==> src/rtl/dsp_branch.sv <==
// Branch and flow-control unit between Decode and Fetch: evaluates branch-class ops,
// keeps a return-address stack and a single-level zero-overhead loop, registered redirect.
module dsp_branch #(
  parameter int ADDR_W      = 16,
  parameter int CNT_W       = 16,
  parameter int STACK_DEPTH = 8
) (
  input  logic              clk,
  input  logic              rst,
  input  logic              valid_in,
  input  logic [2:0]        op,
  input  logic [ADDR_W-1:0] pc_in,
  input  logic [ADDR_W-1:0] target,
  input  logic [CNT_W-1:0]  loop_count,
  input  logic              zero_flag,
  output logic [ADDR_W-1:0] jump_addr,
  output logic              jump_flag,
  output logic              loop_active,
  output logic              stack_err
);

  // Handshake: valid_in qualifies op/pc_in/target/loop_count/zero_flag for one cycle;
  // there is no back-pressure, and jump_flag is a one-cycle strobe Fetch must take.

  localparam int PTR_W = $clog2(STACK_DEPTH);
  localparam logic [ADDR_W-1:0] ADDR_ONE  = 1;
  localparam logic [CNT_W-1:0]  CNT_ONE   = 1;
  localparam logic [CNT_W-1:0]  CNT_ZERO  = '0;
  localparam logic [PTR_W:0]    PTR_ONE   = 1;
  localparam logic [PTR_W:0]    PTR_FULL  = (PTR_W+1)'(STACK_DEPTH);

  typedef enum logic [2:0] {
    OP_NOP  = 3'b000,
    OP_JMP  = 3'b001,
    OP_JZ   = 3'b010,
    OP_JNZ  = 3'b011,
    OP_CALL = 3'b100,
    OP_RET  = 3'b101,
    OP_LOOP = 3'b110,
    OP_RSV  = 3'b111
  } op_e;

  op_e op_v;
  assign op_v = op_e'(op);

  logic [ADDR_W-1:0] jump_addr_q, jump_addr_d;
  logic              jump_flag_q, jump_flag_d;
  logic              loop_active_q, loop_active_d;
  logic              stack_err_q, stack_err_d;
  logic [PTR_W:0]    cnt_q, cnt_d;
  logic [CNT_W-1:0]  remaining_q, remaining_d;
  logic [ADDR_W-1:0] start_q, start_d;
  logic [ADDR_W-1:0] end_q, end_d;
  logic [ADDR_W-1:0] stack_q [STACK_DEPTH];

  logic              push_en;
  logic [ADDR_W-1:0] ret_addr;
  logic [PTR_W:0]    cnt_dec;
  logic [PTR_W-1:0]  wr_idx;
  logic [PTR_W-1:0]  top_idx;

  assign ret_addr = pc_in + ADDR_ONE;
  assign cnt_dec  = cnt_q - PTR_ONE;
  assign wr_idx   = cnt_q[PTR_W-1:0];
  assign top_idx  = cnt_dec[PTR_W-1:0];

  always_comb begin
    jump_flag_d   = 1'b0;
    jump_addr_d   = jump_addr_q;
    loop_active_d = loop_active_q;
    stack_err_d   = stack_err_q;
    cnt_d         = cnt_q;
    remaining_d   = remaining_q;
    start_d       = start_q;
    end_d         = end_q;
    push_en       = 1'b0;

    if (valid_in) begin
      case (op_v)
        OP_JMP: begin
          jump_flag_d = 1'b1;
          jump_addr_d = target;
        end
        OP_JZ: begin
          if (zero_flag) begin
            jump_flag_d = 1'b1;
            jump_addr_d = target;
          end
        end
        OP_JNZ: begin
          if (!zero_flag) begin
            jump_flag_d = 1'b1;
            jump_addr_d = target;
          end
        end
        OP_CALL: begin
          if (cnt_q != PTR_FULL) begin
            push_en     = 1'b1;
            cnt_d       = cnt_q + PTR_ONE;
            jump_flag_d = 1'b1;
            jump_addr_d = target;
          end else begin
            stack_err_d = 1'b1;
          end
        end
        OP_RET: begin
          if (cnt_q != '0) begin
            cnt_d       = cnt_dec;
            jump_flag_d = 1'b1;
            jump_addr_d = stack_q[top_idx];
          end else begin
            stack_err_d = 1'b1;
          end
        end
        OP_LOOP: begin
          if (loop_active_q) begin
            stack_err_d = 1'b1;
          end else if (loop_count == CNT_ZERO) begin
            jump_flag_d = 1'b1;
            jump_addr_d = target + ADDR_ONE;
          end else begin
            loop_active_d = 1'b1;
            start_d       = ret_addr;
            end_d         = target;
            remaining_d   = loop_count;
          end
        end
        default: ;
      endcase

      // An explicit taken branch at the loop end overrides the loop-back.
      if (loop_active_q && (pc_in == end_q) && !jump_flag_d) begin
        if (remaining_q > CNT_ONE) begin
          remaining_d = remaining_q - CNT_ONE;
          jump_flag_d = 1'b1;
          jump_addr_d = start_q;
        end else begin
          remaining_d   = CNT_ZERO;
          loop_active_d = 1'b0;
        end
      end
    end
  end

  always_ff @(posedge clk) begin
    if (rst) begin
      jump_addr_q   <= '0;
      jump_flag_q   <= 1'b0;
      loop_active_q <= 1'b0;
      stack_err_q   <= 1'b0;
      cnt_q         <= '0;
      remaining_q   <= '0;
      start_q       <= '0;
      end_q         <= '0;
    end else begin
      jump_addr_q   <= jump_addr_d;
      jump_flag_q   <= jump_flag_d;
      loop_active_q <= loop_active_d;
      stack_err_q   <= stack_err_d;
      cnt_q         <= cnt_d;
      remaining_q   <= remaining_d;
      start_q       <= start_d;
      end_q         <= end_d;
    end
  end

  // Stack storage needs no reset: entries are only read below the live count.
  always_ff @(posedge clk) begin
    if (!rst && push_en) begin
      stack_q[wr_idx] <= ret_addr;
    end
  end

  assign jump_addr   = jump_addr_q;
  assign jump_flag   = jump_flag_q;
  assign loop_active = loop_active_q;
  assign stack_err   = stack_err_q;

endmodule
==> config.mk <==
export PLATFORM = asap7
export DESIGN_NAME = dsp_branch
export DESIGN_NICKNAME = d
export VERILOG_FILES = /design/src/rtl/dsp_branch.sv
export SDC_FILE = /design/constraint.sdc
export NUM_CORES = 1
export LEC_CHECK = 0
export BUFFER_PORTS_ARGS = -buffer_cell BUFx2_ASAP7_75t_R
export CAP_MARGIN = 20
export CORE_ASPECT_RATIO = 2
export CORE_UTILIZATION = 65
export CORNER = TC
export DETAILED_ROUTE_END_ITERATION = 8
export GPL_ROUTABILITY_DRIVEN = 0
export MAX_ROUTING_LAYER = M5
export PLACE_DENSITY = 0.82
export REMOVE_ABC_BUFFERS = 1
export SLEW_MARGIN = 20
export SYNTH_ARGS = -nofsm -noshare
export SYNTH_HDL_FRONTEND = slang
export SYNTH_SLANG_ARGS = --single-unit
==> constraint.sdc <==
# times in ps, capacitances in fF
create_clock -name clk -period 860 [get_ports clk]
set_clock_uncertainty 20 [all_clocks]
set_input_delay 43 -clock clk [delete_from_list [all_inputs] [get_ports clk]]
set_output_delay 43 -clock clk [all_outputs]
set_load 1 [all_outputs]
==> metrics.txt, run 1 <==
Comb power frac=0.146; Slew @ Worst Pin=241.2 ps; Hold Crit Class=input pin to register; final routed DRC violation total=0; Seq pwr share=0.448; CTS tree=built; Max Fclk=approximately 1800 MHz; R2R setup slack=291 ps; ANT cells=0; fill cell count=1236; cell area after synthesis=roughly 160 um^2; number of global-route vias before repair=roughly 11000; Seq/Total Area, Yosys=0.3738; GRT overflow=0; final hold viol count=0; Max Slew Vio Count=0; Tcrit/Tclk final=0.6619; core area=234.4 um^2; WS Path Type=register to register; Worst Path Required=906 ps; Switching Fraction=0.2444; clock tree sinks=199; Max-Cap Viols=0; P_int=519.6 uW; Synth area leader=DFFHQNx1; pwr/cell area=4039 mW/mm^2; Worst-Skew Late Latency=about 80 ps; Synth-to-Final Area Change=9.712%; Ys Warns=1; CP Data Arrival Time=615 ps; pre-CTS WS=301.9 ps; H-tree depth=4; peak supply drop=2524 uV; most common cell in the netlist=NAND2x1; maximum fanout along the worst path=23; fin crit period=569.2 ps; num rows=80; RSZ-0062 raised after global routing=no; Pre-antenna DRT Iters=4; final antenna-violating net count=0; Routed WL per cell=2.519 um; CTS Buffer Depth=2; chip width=12.93 um; Die Span Y=23.85 um; sw power=168.1 uW; post-synth top area share=0.3738; share of cells above drive strength 1=0.3762; CTS root buf=BUFx8; slew margin rel.=0.2462; library cells used by synthesis=39; Worst-path clk slew=about 14 ps; GRT Total Usage=0.1872; first-pass GRT wire length=roughly 5500 um; most frequent cells after synthesis=207 x NAND2x1, 199 x DFFHQNx1, 139 x OA21x2; Post-Route WL=3638 um; die area=308.3 um^2; top cells by area, synth=DFFHQNx1 37%, NAND2x1 12%, OA21x2 9.1%, OA211x2 6.0%, AO21x1 4.2%; Starting Density=0.6621; CTS Buf Count=17; clock network power share=0.406; Worst Setup Start Kind=register; post-CTS resize count=0; Vias=11577; largest net degree at the start of global routing=66; vias per cell=8.017; Critical Path Sink Type=register; final net count=1328; Synth Register Bits=199; Pwr Total=about 700 uW; status=complete, no violations; Async SR Flop Fraction=0; setup_tns=0 ps; Mapped Cells=1208; Mapped Avg Cell Area=between 0.1 and 0.15 um^2; HPWL after detailed placement=2570 um; P_leak=164.5 nW; Final Setup Violations=0; Initial DRC Count=268; Hold Slack=3.565 ps; Port Buf Inserts=73; io pins=74; ys flop type=DFFHQNx1; final worst slack=290.8 ps
critical path, stage by stage (launching register included):
cell and delay (ps):
DFFHQNx1 111, AND3x4 68, AOI211x1 37, AND3x1 105, NAND2x1 93, BUFx3 62
NAND2x1 20, OA21x2 24
state kept, by name, summed over array words and instances (netlist names):
name and cells:
stack_q 128, end_q 16, jump_addr 16, remaining_q 16, start_q 16, cnt_q 4
jump_flag 1, loop_active 1, stack_err 1
power groups by stage:
stage	registers, mW	clock network, mW	logic [mW]
CTS	0.309	0.278	0.0989
finish	0.308	0.279	0.100
global placement	0.316	0	0.0939
detailed placement	0.316	0	0.0950
global route	0.309	0.287	0.104
floorplan	0.316	0	0.0735
what timing repair did:
item	4_1_cts	5_1_grt
setup buffers	0	0
hold buffers	43	6
hold endpoints to repair	37	6
layout by cell type, fill, tap and decap left out, types with 3 or more instances in the layout:
| cell | count |
|---|---|
| OAI21x1 | 7 |
| AO22x1 | 11 |
| AO21x1 | 74 |
| BUFx6f | 4 |
| BUFx10 | 3 |
| BUFx2 | 124 |
| OA211x2 | 80 |
| OR5x1 | 3 |
| BUFx3 | 7 |
| XNOR2x2 | 28 |
| AND2x2 | 27 |
| XOR2x2 | 15 |
| BUFx16f | 16 |
| NOR2x1 | 20 |
| AO32x1 | 32 |
| OR3x1 | 41 |
| AOI211x1 | 5 |
| AND5x1 | 6 |
| OR2x2 | 15 |
| AND4x1 | 23 |
| OR4x1 | 9 |
| INVx1 | 96 |
| OAI22x1 | 14 |
| OA22x2 | 7 |
| AOI21x1 | 10 |
| BUFx4f | 4 |
| AO221x1 | 17 |
| DFFHQNx1 | 198 |
| AND3x1 | 22 |
| OA21x2 | 139 |
| NAND2x1 | 207 |
final timing paths:
path / to / cells after the start / startpoint
hold / removal: end_q[7]$_SDFFE_PP0P_ / 3 / target[7]
setup / recovery: stack_q[4][2]$_DFFE_PP_ / 7 / cnt_q[2]$_SDFFE_PP0P_
setup reg to reg: stack_q[4][2]$_DFFE_PP_ / 7 / cnt_q[2]$_SDFFE_PP0P_
hold reg to reg: stack_err$_SDFFE_PP0P_ / 1 / stack_err$_SDFFE_PP0P_
layout make-up:
type	count	area, um^2	share of cell area
multi-input combinational	825	85.98	0.5049
sequential	199	58.04	0.3408
timing repair buffer	133	10.09	0.05925
clock buffer	27	6.969	0.04092
tap	160	4.666	0.02740
inverter	97	4.257	0.02500
clock inverter	3	0.2916	0.001712
logic make-up after synthesis:
kind of cell / after synthesis / synth area share
flip-flops: 199 / 0.3738
XOR/XNOR: 43 / 0.04443
buffers and inverters: 184 / 0.07223
AO/OA/AOI/OAI: 403 / 0.2882
AND/OR/NAND/NOR: 379 / 0.2213
layer usage:
layer / global-route usage / up-vias / routed length, um
M1: - / 4374 / -
M2: 0.2675 / 6407 / 1104
M3: 0.3458 / 686 / 2120
M4: 0.02935 / 110 / 274
M5: 0.04481 / 0 / 139
M6: - / 0 / 0
M7: - / - / 0
stage by stage:
stage | instances | area [um^2] | util
finish | 1444 | 170.3 | 0.7264
global placement | 1361 | 158.9 | 0.6777
CTS | 1438 | 169.9 | 0.7245
global route | 1444 | 170.3 | 0.7264
floorplan | 1121 | 148.2 | -
detailed placement | 1365 | 159.5 | 0.6802
No activity file was read; power rests on OpenSTA's default activity.
==> run 2, diff against run 1 <==
--- a/config.mk
+++ b/config.mk
@@ -8,12 +8,12 @@
 export BUFFER_PORTS_ARGS = -buffer_cell BUFx2_ASAP7_75t_R
 export CAP_MARGIN = 20
 export CORE_ASPECT_RATIO = 2
-export CORE_UTILIZATION = 65
+export CORE_UTILIZATION = 55
 export CORNER = TC
 export DETAILED_ROUTE_END_ITERATION = 8
 export GPL_ROUTABILITY_DRIVEN = 0
 export MAX_ROUTING_LAYER = M5
-export PLACE_DENSITY = 0.82
+export PLACE_DENSITY = 0.74
 export REMOVE_ABC_BUFFERS = 1
 export SLEW_MARGIN = 20
 export SYNTH_ARGS = -nofsm -noshare
==> constraint.sdc (replaced) <==
# times in ps, capacitances in fF
create_clock -name clk -period 502 [get_ports clk]
set_clock_uncertainty 20 [all_clocks]
set_input_delay 25.1 -clock clk [delete_from_list [all_inputs] [get_ports clk]]
set_output_delay 25.1 -clock clk [all_outputs]
set_load 1 [all_outputs]
==> metrics.txt, run 2 (synthesis gave the netlist of run 1 again) <==
peak supply drop=3366 uV (+33%); io pins=74 (unchanged); pwr/cell area=6930 mW/mm^2 (+72%); Max Slew Vio Count=0 (unchanged); ANT cells=0 (unchanged); CP Data Arrival Time=484 ps (-131 ps); number of global-route vias before repair=10764 (+2.0%); CTS tree=built; H-tree depth=4 (unchanged); Pre-antenna DRT Iters=5 (+1); final routed DRC violation total=0 (unchanged); Vias=11853 (+2.4%); Worst-path clk slew=15 ps (+2 ps); M3 WL=2245 um (+5.9%); Worst Setup Start Kind=register; FF-to-FF path depth=9 (+2); num rows=87 (+8.8%); GRT Total Usage=0.1740 (-0.01323); P_leak=172.8 nW (+5.1%); pre-CTS WS=71.34 ps (-230.6 ps); max FFs per register=128 (unchanged); HPWL after detailed placement=2820 um (+9.7%); CTS Buf Count=17 (unchanged); final antenna-violating net count=0 (unchanged); Routed WL per cell=2.599 um (+3.2%); slew margin rel.=0.3980 (+0.1518); largest net degree at the start of global routing=80 (+21%); commonest cells after routing, fill and taps aside=207 x NAND2x1, 198 x DFFHQNx1, 171 x BUFx2; fill cell count=1420 (+15%); CTS Buffer Depth=2 (unchanged); Hold Crit Class=input pin to register; WHS Endpoint=stack_q[0][1]$_DFFE_PP_; Die Span Y=25.76 um (+8.0%); Biggest register=stack_q; Slew @ Worst Pin=192.6 ps (-48.58 ps); final hold viol count=0 (unchanged); vias per cell=7.762 (-3.2%); WS Path Type=register to register; Initial DRC Count=310 (+16%); wire length on M2=1225 um (+11%); cts hold-fix bufs=93 (+120%); post-CTS resize count=0 (unchanged); Port Buf Inserts=73 (unchanged); Pwr Total=1.225 mW (+78%); Final Setup Violations=0 (unchanged); share of cells above drive strength 1=0.4080 (+0.03181); fin crit period=438.7 ps (-130.5 ps); chip width=13.88 um (+7.4%); Synth-to-Final Area Change=13.85%; Worst Path Required=547 ps (-359 ps); Max Fclk=2279 MHz (+30%); reg2reg start=end_q[11]$_SDFFE_PP0P_; Tcrit/Tclk final=0.8740 (+0.2121); final worst slack=63.26 ps (-227.5 ps); Worst Hold Depth=3 (unchanged); M4 wire length=290 um (+5.8%); Post-Route WL=3969 um (+9.1%); GRT overflow=0 (unchanged); die area=357.4 um^2 (+16%); final net count=1395 (+5.0%); Max-Cap Viols=0 (unchanged); commonest non-fill, non-tap cell in the layout=NAND2x1; R2R setup slack=63 ps (-227 ps); maximum fanout along the worst path=27 (+17%); clock tree sinks=199 (unchanged); Critical Path Sink Type=register; Starting Density=0.5588 (-0.1033); status=complete, no violations; core area=277.8 um^2 (+18%); first-pass GRT wire length=5902 um (+6.4%); post-CTS setup buffers=0 (unchanged); CTS root buf=BUFx8; RSZ-0062 raised after global routing=no; Worst-Skew Late Latency=82 ps (about the same); r2r endpoint=remaining_q[13]$_SDFFE_PP0P_; Hold Startpoint=pc_in[1]
run 2: cell type report:
cell class | count | area, um^2 | share of cell area
clock buffers | 25 | 7.232 | 0.04092
repair buffers | 200 | 15.18 | 0.08588
inverters | 97 | 4.257 | 0.02409
clock inverters | 7 | 0.9623 | 0.005445
well taps | 174 | 5.074 | 0.02871
multi-input cells | 825 | 85.98 | 0.4865
flip-flops and latches | 199 | 58.04 | 0.3284
run 2: how the worst max path moves through the flow:
stage                                start                           end  slack [ps]  cells after the start
floorplan            cnt_q[1]$_SDFFE_PP0P_      stack_q[7][15]$_DFFE_PP_        -202                      5
global placement     cnt_q[1]$_SDFFE_PP0P_     jump_addr[9]$_SDFFE_PP0P_          75                      8
detailed placement   cnt_q[1]$_SDFFE_PP0P_     jump_addr[9]$_SDFFE_PP0P_          71                      8
CTS                 end_q[11]$_SDFFE_PP0P_  remaining_q[13]$_SDFFE_PP0P_          64                      9
global route        end_q[11]$_SDFFE_PP0P_  remaining_q[13]$_SDFFE_PP0P_          54                      9
finish              end_q[11]$_SDFFE_PP0P_  remaining_q[13]$_SDFFE_PP0P_          63                      9
run 2: report_power, final:
part	internal (mW)	switching, mW
sequential	0.509	0.0177
combinational	0.0941	0.0871
clock	0.314	0.202
total	0.918	0.307
run 2: layer usage:
layer	up-vias	share of wire	track usage
M1	4510	-	-
M5	0	0.052	0.05441
M4	119	0.073	0.02589
M7	-	0	-
M3	708	0.57	0.3132
M2	6516	0.31	0.2480
M6	0	0	-
run 2: worst max-delay path, stage by stage, from the launching register on:
cell and delay (ps):
DFFHQNx1 60, XNOR2x2 39, OR3x1 38, OR4x1 40
OR5x1 52, BUFx3 30, NOR2x2 54, AO22x1 41
BUFx2 19, AO32x1 23
run 2: through the flow:
stage / instance area, um^2 / setup TNS (ps) / instances / hold slack, ps / util
floorplan: 148.2 / -28129 / 1121 / 0.7926 / -
global placement: 161.4 / 0 / 1397 / 33.76 / 0.5810
detailed placement: 161.4 / 0 / 1397 / 33.77 / 0.5810
CTS: 176.4 / 0 / 1522 / 0.1309 / 0.6349
global route: 176.7 / 0 / 1527 / -0.05333 / 0.6362
finish: 176.7 / 0 / 1527 / 1.304 / 0.6362
==> run 3, diff against run 2 <==
--- a/config.mk
+++ b/config.mk
@@ -8,12 +8,13 @@
 export BUFFER_PORTS_ARGS = -buffer_cell BUFx2_ASAP7_75t_R
 export CAP_MARGIN = 20
 export CORE_ASPECT_RATIO = 2
-export CORE_UTILIZATION = 55
+export CORE_UTILIZATION = 57
 export CORNER = TC
+export CTS_BUF_LIST = BUFx4_ASAP7_75t_R
 export DETAILED_ROUTE_END_ITERATION = 8
 export GPL_ROUTABILITY_DRIVEN = 0
 export MAX_ROUTING_LAYER = M5
-export PLACE_DENSITY = 0.74
+export PLACE_DENSITY = 0.76
 export REMOVE_ABC_BUFFERS = 1
 export SLEW_MARGIN = 20
 export SYNTH_ARGS = -nofsm -noshare
==> metrics.txt, run 3 (synthesis gave the netlist of run 1 again) <==
vias per cell=7.826 (+0.82%); Biggest register=stack_q; Worst Path Required=550 ps (+3 ps); Vias=12138 (+2.4%); pwr/cell area=5526 mW/mm^2 (-20%); final net count=1421 (+1.9%); io pins=74 (unchanged); WS Path Type=register to register; Worst Setup Start Kind=register; Port Buf Inserts=73 (unchanged); number of global-route vias before repair=10679 (-0.79%); share of cells above drive strength 1=0.4191 (+0.01116); reg2reg start=cnt_q[1]$_SDFFE_PP0P_; final antenna-violating net count=0 (unchanged); M3 WL=2013 um (-10%); largest net degree at the start of global routing=70 (-13%); M4 wire length=384 um (+32%); Critical Path Sink Type=register; maximum fanout along the worst path=27 (unchanged); HPWL after detailed placement=2646 um (-6.2%); GRT overflow=0 (unchanged); Pre-antenna DRT Iters=4 (-1); RSZ-0062 raised after global routing=no; post-CTS resize count=0 (unchanged); GRT Total Usage=0.1740 (about the same); first-pass GRT wire length=5753 um (-2.5%); CTS Buf Count=17 (unchanged); Register Area=58.04 um^2 (unchanged); final worst slack=34.90 ps (-28.36 ps); max FFs per register=128 (unchanged); P_leak=167.0 nW (-3.4%); commonest cells after routing, fill and taps aside=207 x NAND2x1, 198 x DFFHQNx1, 198 x BUFx2; CP Data Arrival Time=515 ps (+32 ps); CP startpoint=cnt_q[1]$_SDFFE_PP0P_; final routed DRC violation total=0 (unchanged); die area=346.3 um^2 (-3.1%); Hold Startpoint=loop_count[0]; Worst-Skew Late Latency=84 ps (about the same); Initial DRC Count=246 (-21%); Max Fclk=2141 MHz (-6.1%); Synth-to-Final Area Change=12.33%; CTS Buffer Depth=2 (unchanged); final hold viol count=0 (unchanged); Max-Cap Viols=0 (unchanged); Post-Route WL=3827 um (-3.6%); CTS tree=built; H-tree depth=4 (unchanged); Tcrit/Tclk final=0.9305 (+0.05650); num rows=86 (-1.1%); Starting Density=0.5758 (+0.01701); Routed WL per cell=2.467 um (-5.1%); ANT cells=0 (unchanged); status=complete, no violations; final core occ=0.6468 (+0.01061); Slew @ Worst Pin=167.9 ps (-24.72 ps); Final Setup Violations=0 (unchanged); pre-CTS WS=58.37 ps (-12.97 ps); multi-input logic area=85.98 um^2 (unchanged); fin crit period=467.1 ps (+28.36 ps); commonest non-fill, non-tap cell in the layout=NAND2x1; Worst-path clk slew=32 ps (+17 ps); wire length on M2=1360 um (+11%); core area=269.6 um^2 (-3.0%); CTS root buf=BUFx4; Hold Slack=5.706 ps (+4.402 ps); slew margin rel.=0.4752 (+0.07725); clock tree sinks=199 (unchanged); peak supply drop=2161 uV (-36%); Max Slew Vio Count=0 (unchanged); chip width=13.67 um (-1.5%); Hold Crit Class=input pin to register; fill cell count=1349 (-5.0%); Die Span Y=25.34 um (-1.6%)
-- run 3: cell count changes in the layout (fill, tap and decap cells not counted), moves of 3 or more --
cell,previous run,this run
BUFx4,0,17
BUFx3,27,22
BUFx10,5,0
INVx5,0,5
BUFx6f,1,6
INVx6,3,0
BUFx2,171,198
BUFx16f,16,0
-- run 3: per-stage QoR --
step                      total power [mW]  TNS (ps)  std cells  instance area (um^2)
final                               0.9636         0       1551                 174.4
after global routing                0.9841         0       1551                 174.4
after CTS                           0.9612         0       1549                 174.2
after detailed placement            0.7053         0       1394                 161.4
after floorplan                     0.6664    -28129       1121                 148.2
after global placement              0.7037         0       1394                 161.4
-- run 3: worst max-delay path, stage by stage, from the launching register on --
cell and delay [ps]:
DFFHQNx2 88, AND3x4 41, AOI211x1 40, AO221x1 47
OR5x1 67, NOR2x2 60, AO22x1 40, BUFx2 18
AO32x1 24
-- run 3: repair_timing --
action / 4_1_cts / 5_1_grt
setup buffers: 0 / 0
hold endpoints to repair: 180 / 3
hold buffers: 123 / 2
-- run 3: per-layer routing --
layer | vias to the layer above | part of all wire | track usage
M1 | 4562 | - | -
M2 | 6699 | 0.36 | 0.3056
M3 | 806 | 0.53 | 0.2888
M4 | 71 | 0.10 | 0.02334
M5 | 0 | 0.018 | 0.02693
M6 | 0 | 0 | -
M7 | - | 0 | -
-- run 3: path summary, 6_finish.rpt --
check,depth (start not counted),slack [ps],end
setup / recovery,8,35,remaining_q[13]$_SDFFE_PP0P_
hold / removal,5,6,remaining_q[0]$_SDFFE_PP0P_
setup reg to reg,8,35,remaining_q[13]$_SDFFE_PP0P_
hold reg to reg,2,43,jump_addr[3]$_SDFFE_PP0P_
-- run 3: power breakdown --
part	internal [mW]	total (mW)	switching, mW	leakage, nW
Sequential	0.503	0.520	0.0178	43.4
Combinational	0.0962	0.183	0.0863	120
Clock	0.0790	0.261	0.182	3.82
Total	0.678	0.964	0.286	167
-- run 3: final cells by class --
class / count / area share
clock inverters: 15 / 0.01204
multi-input cells: 825 / 0.4931
clock buffers: 17 / 0.009951
flip-flops and latches: 199 / 0.3329
repair buffers: 226 / 0.09884
inverters: 97 / 0.02442
well taps: 172 / 0.02876
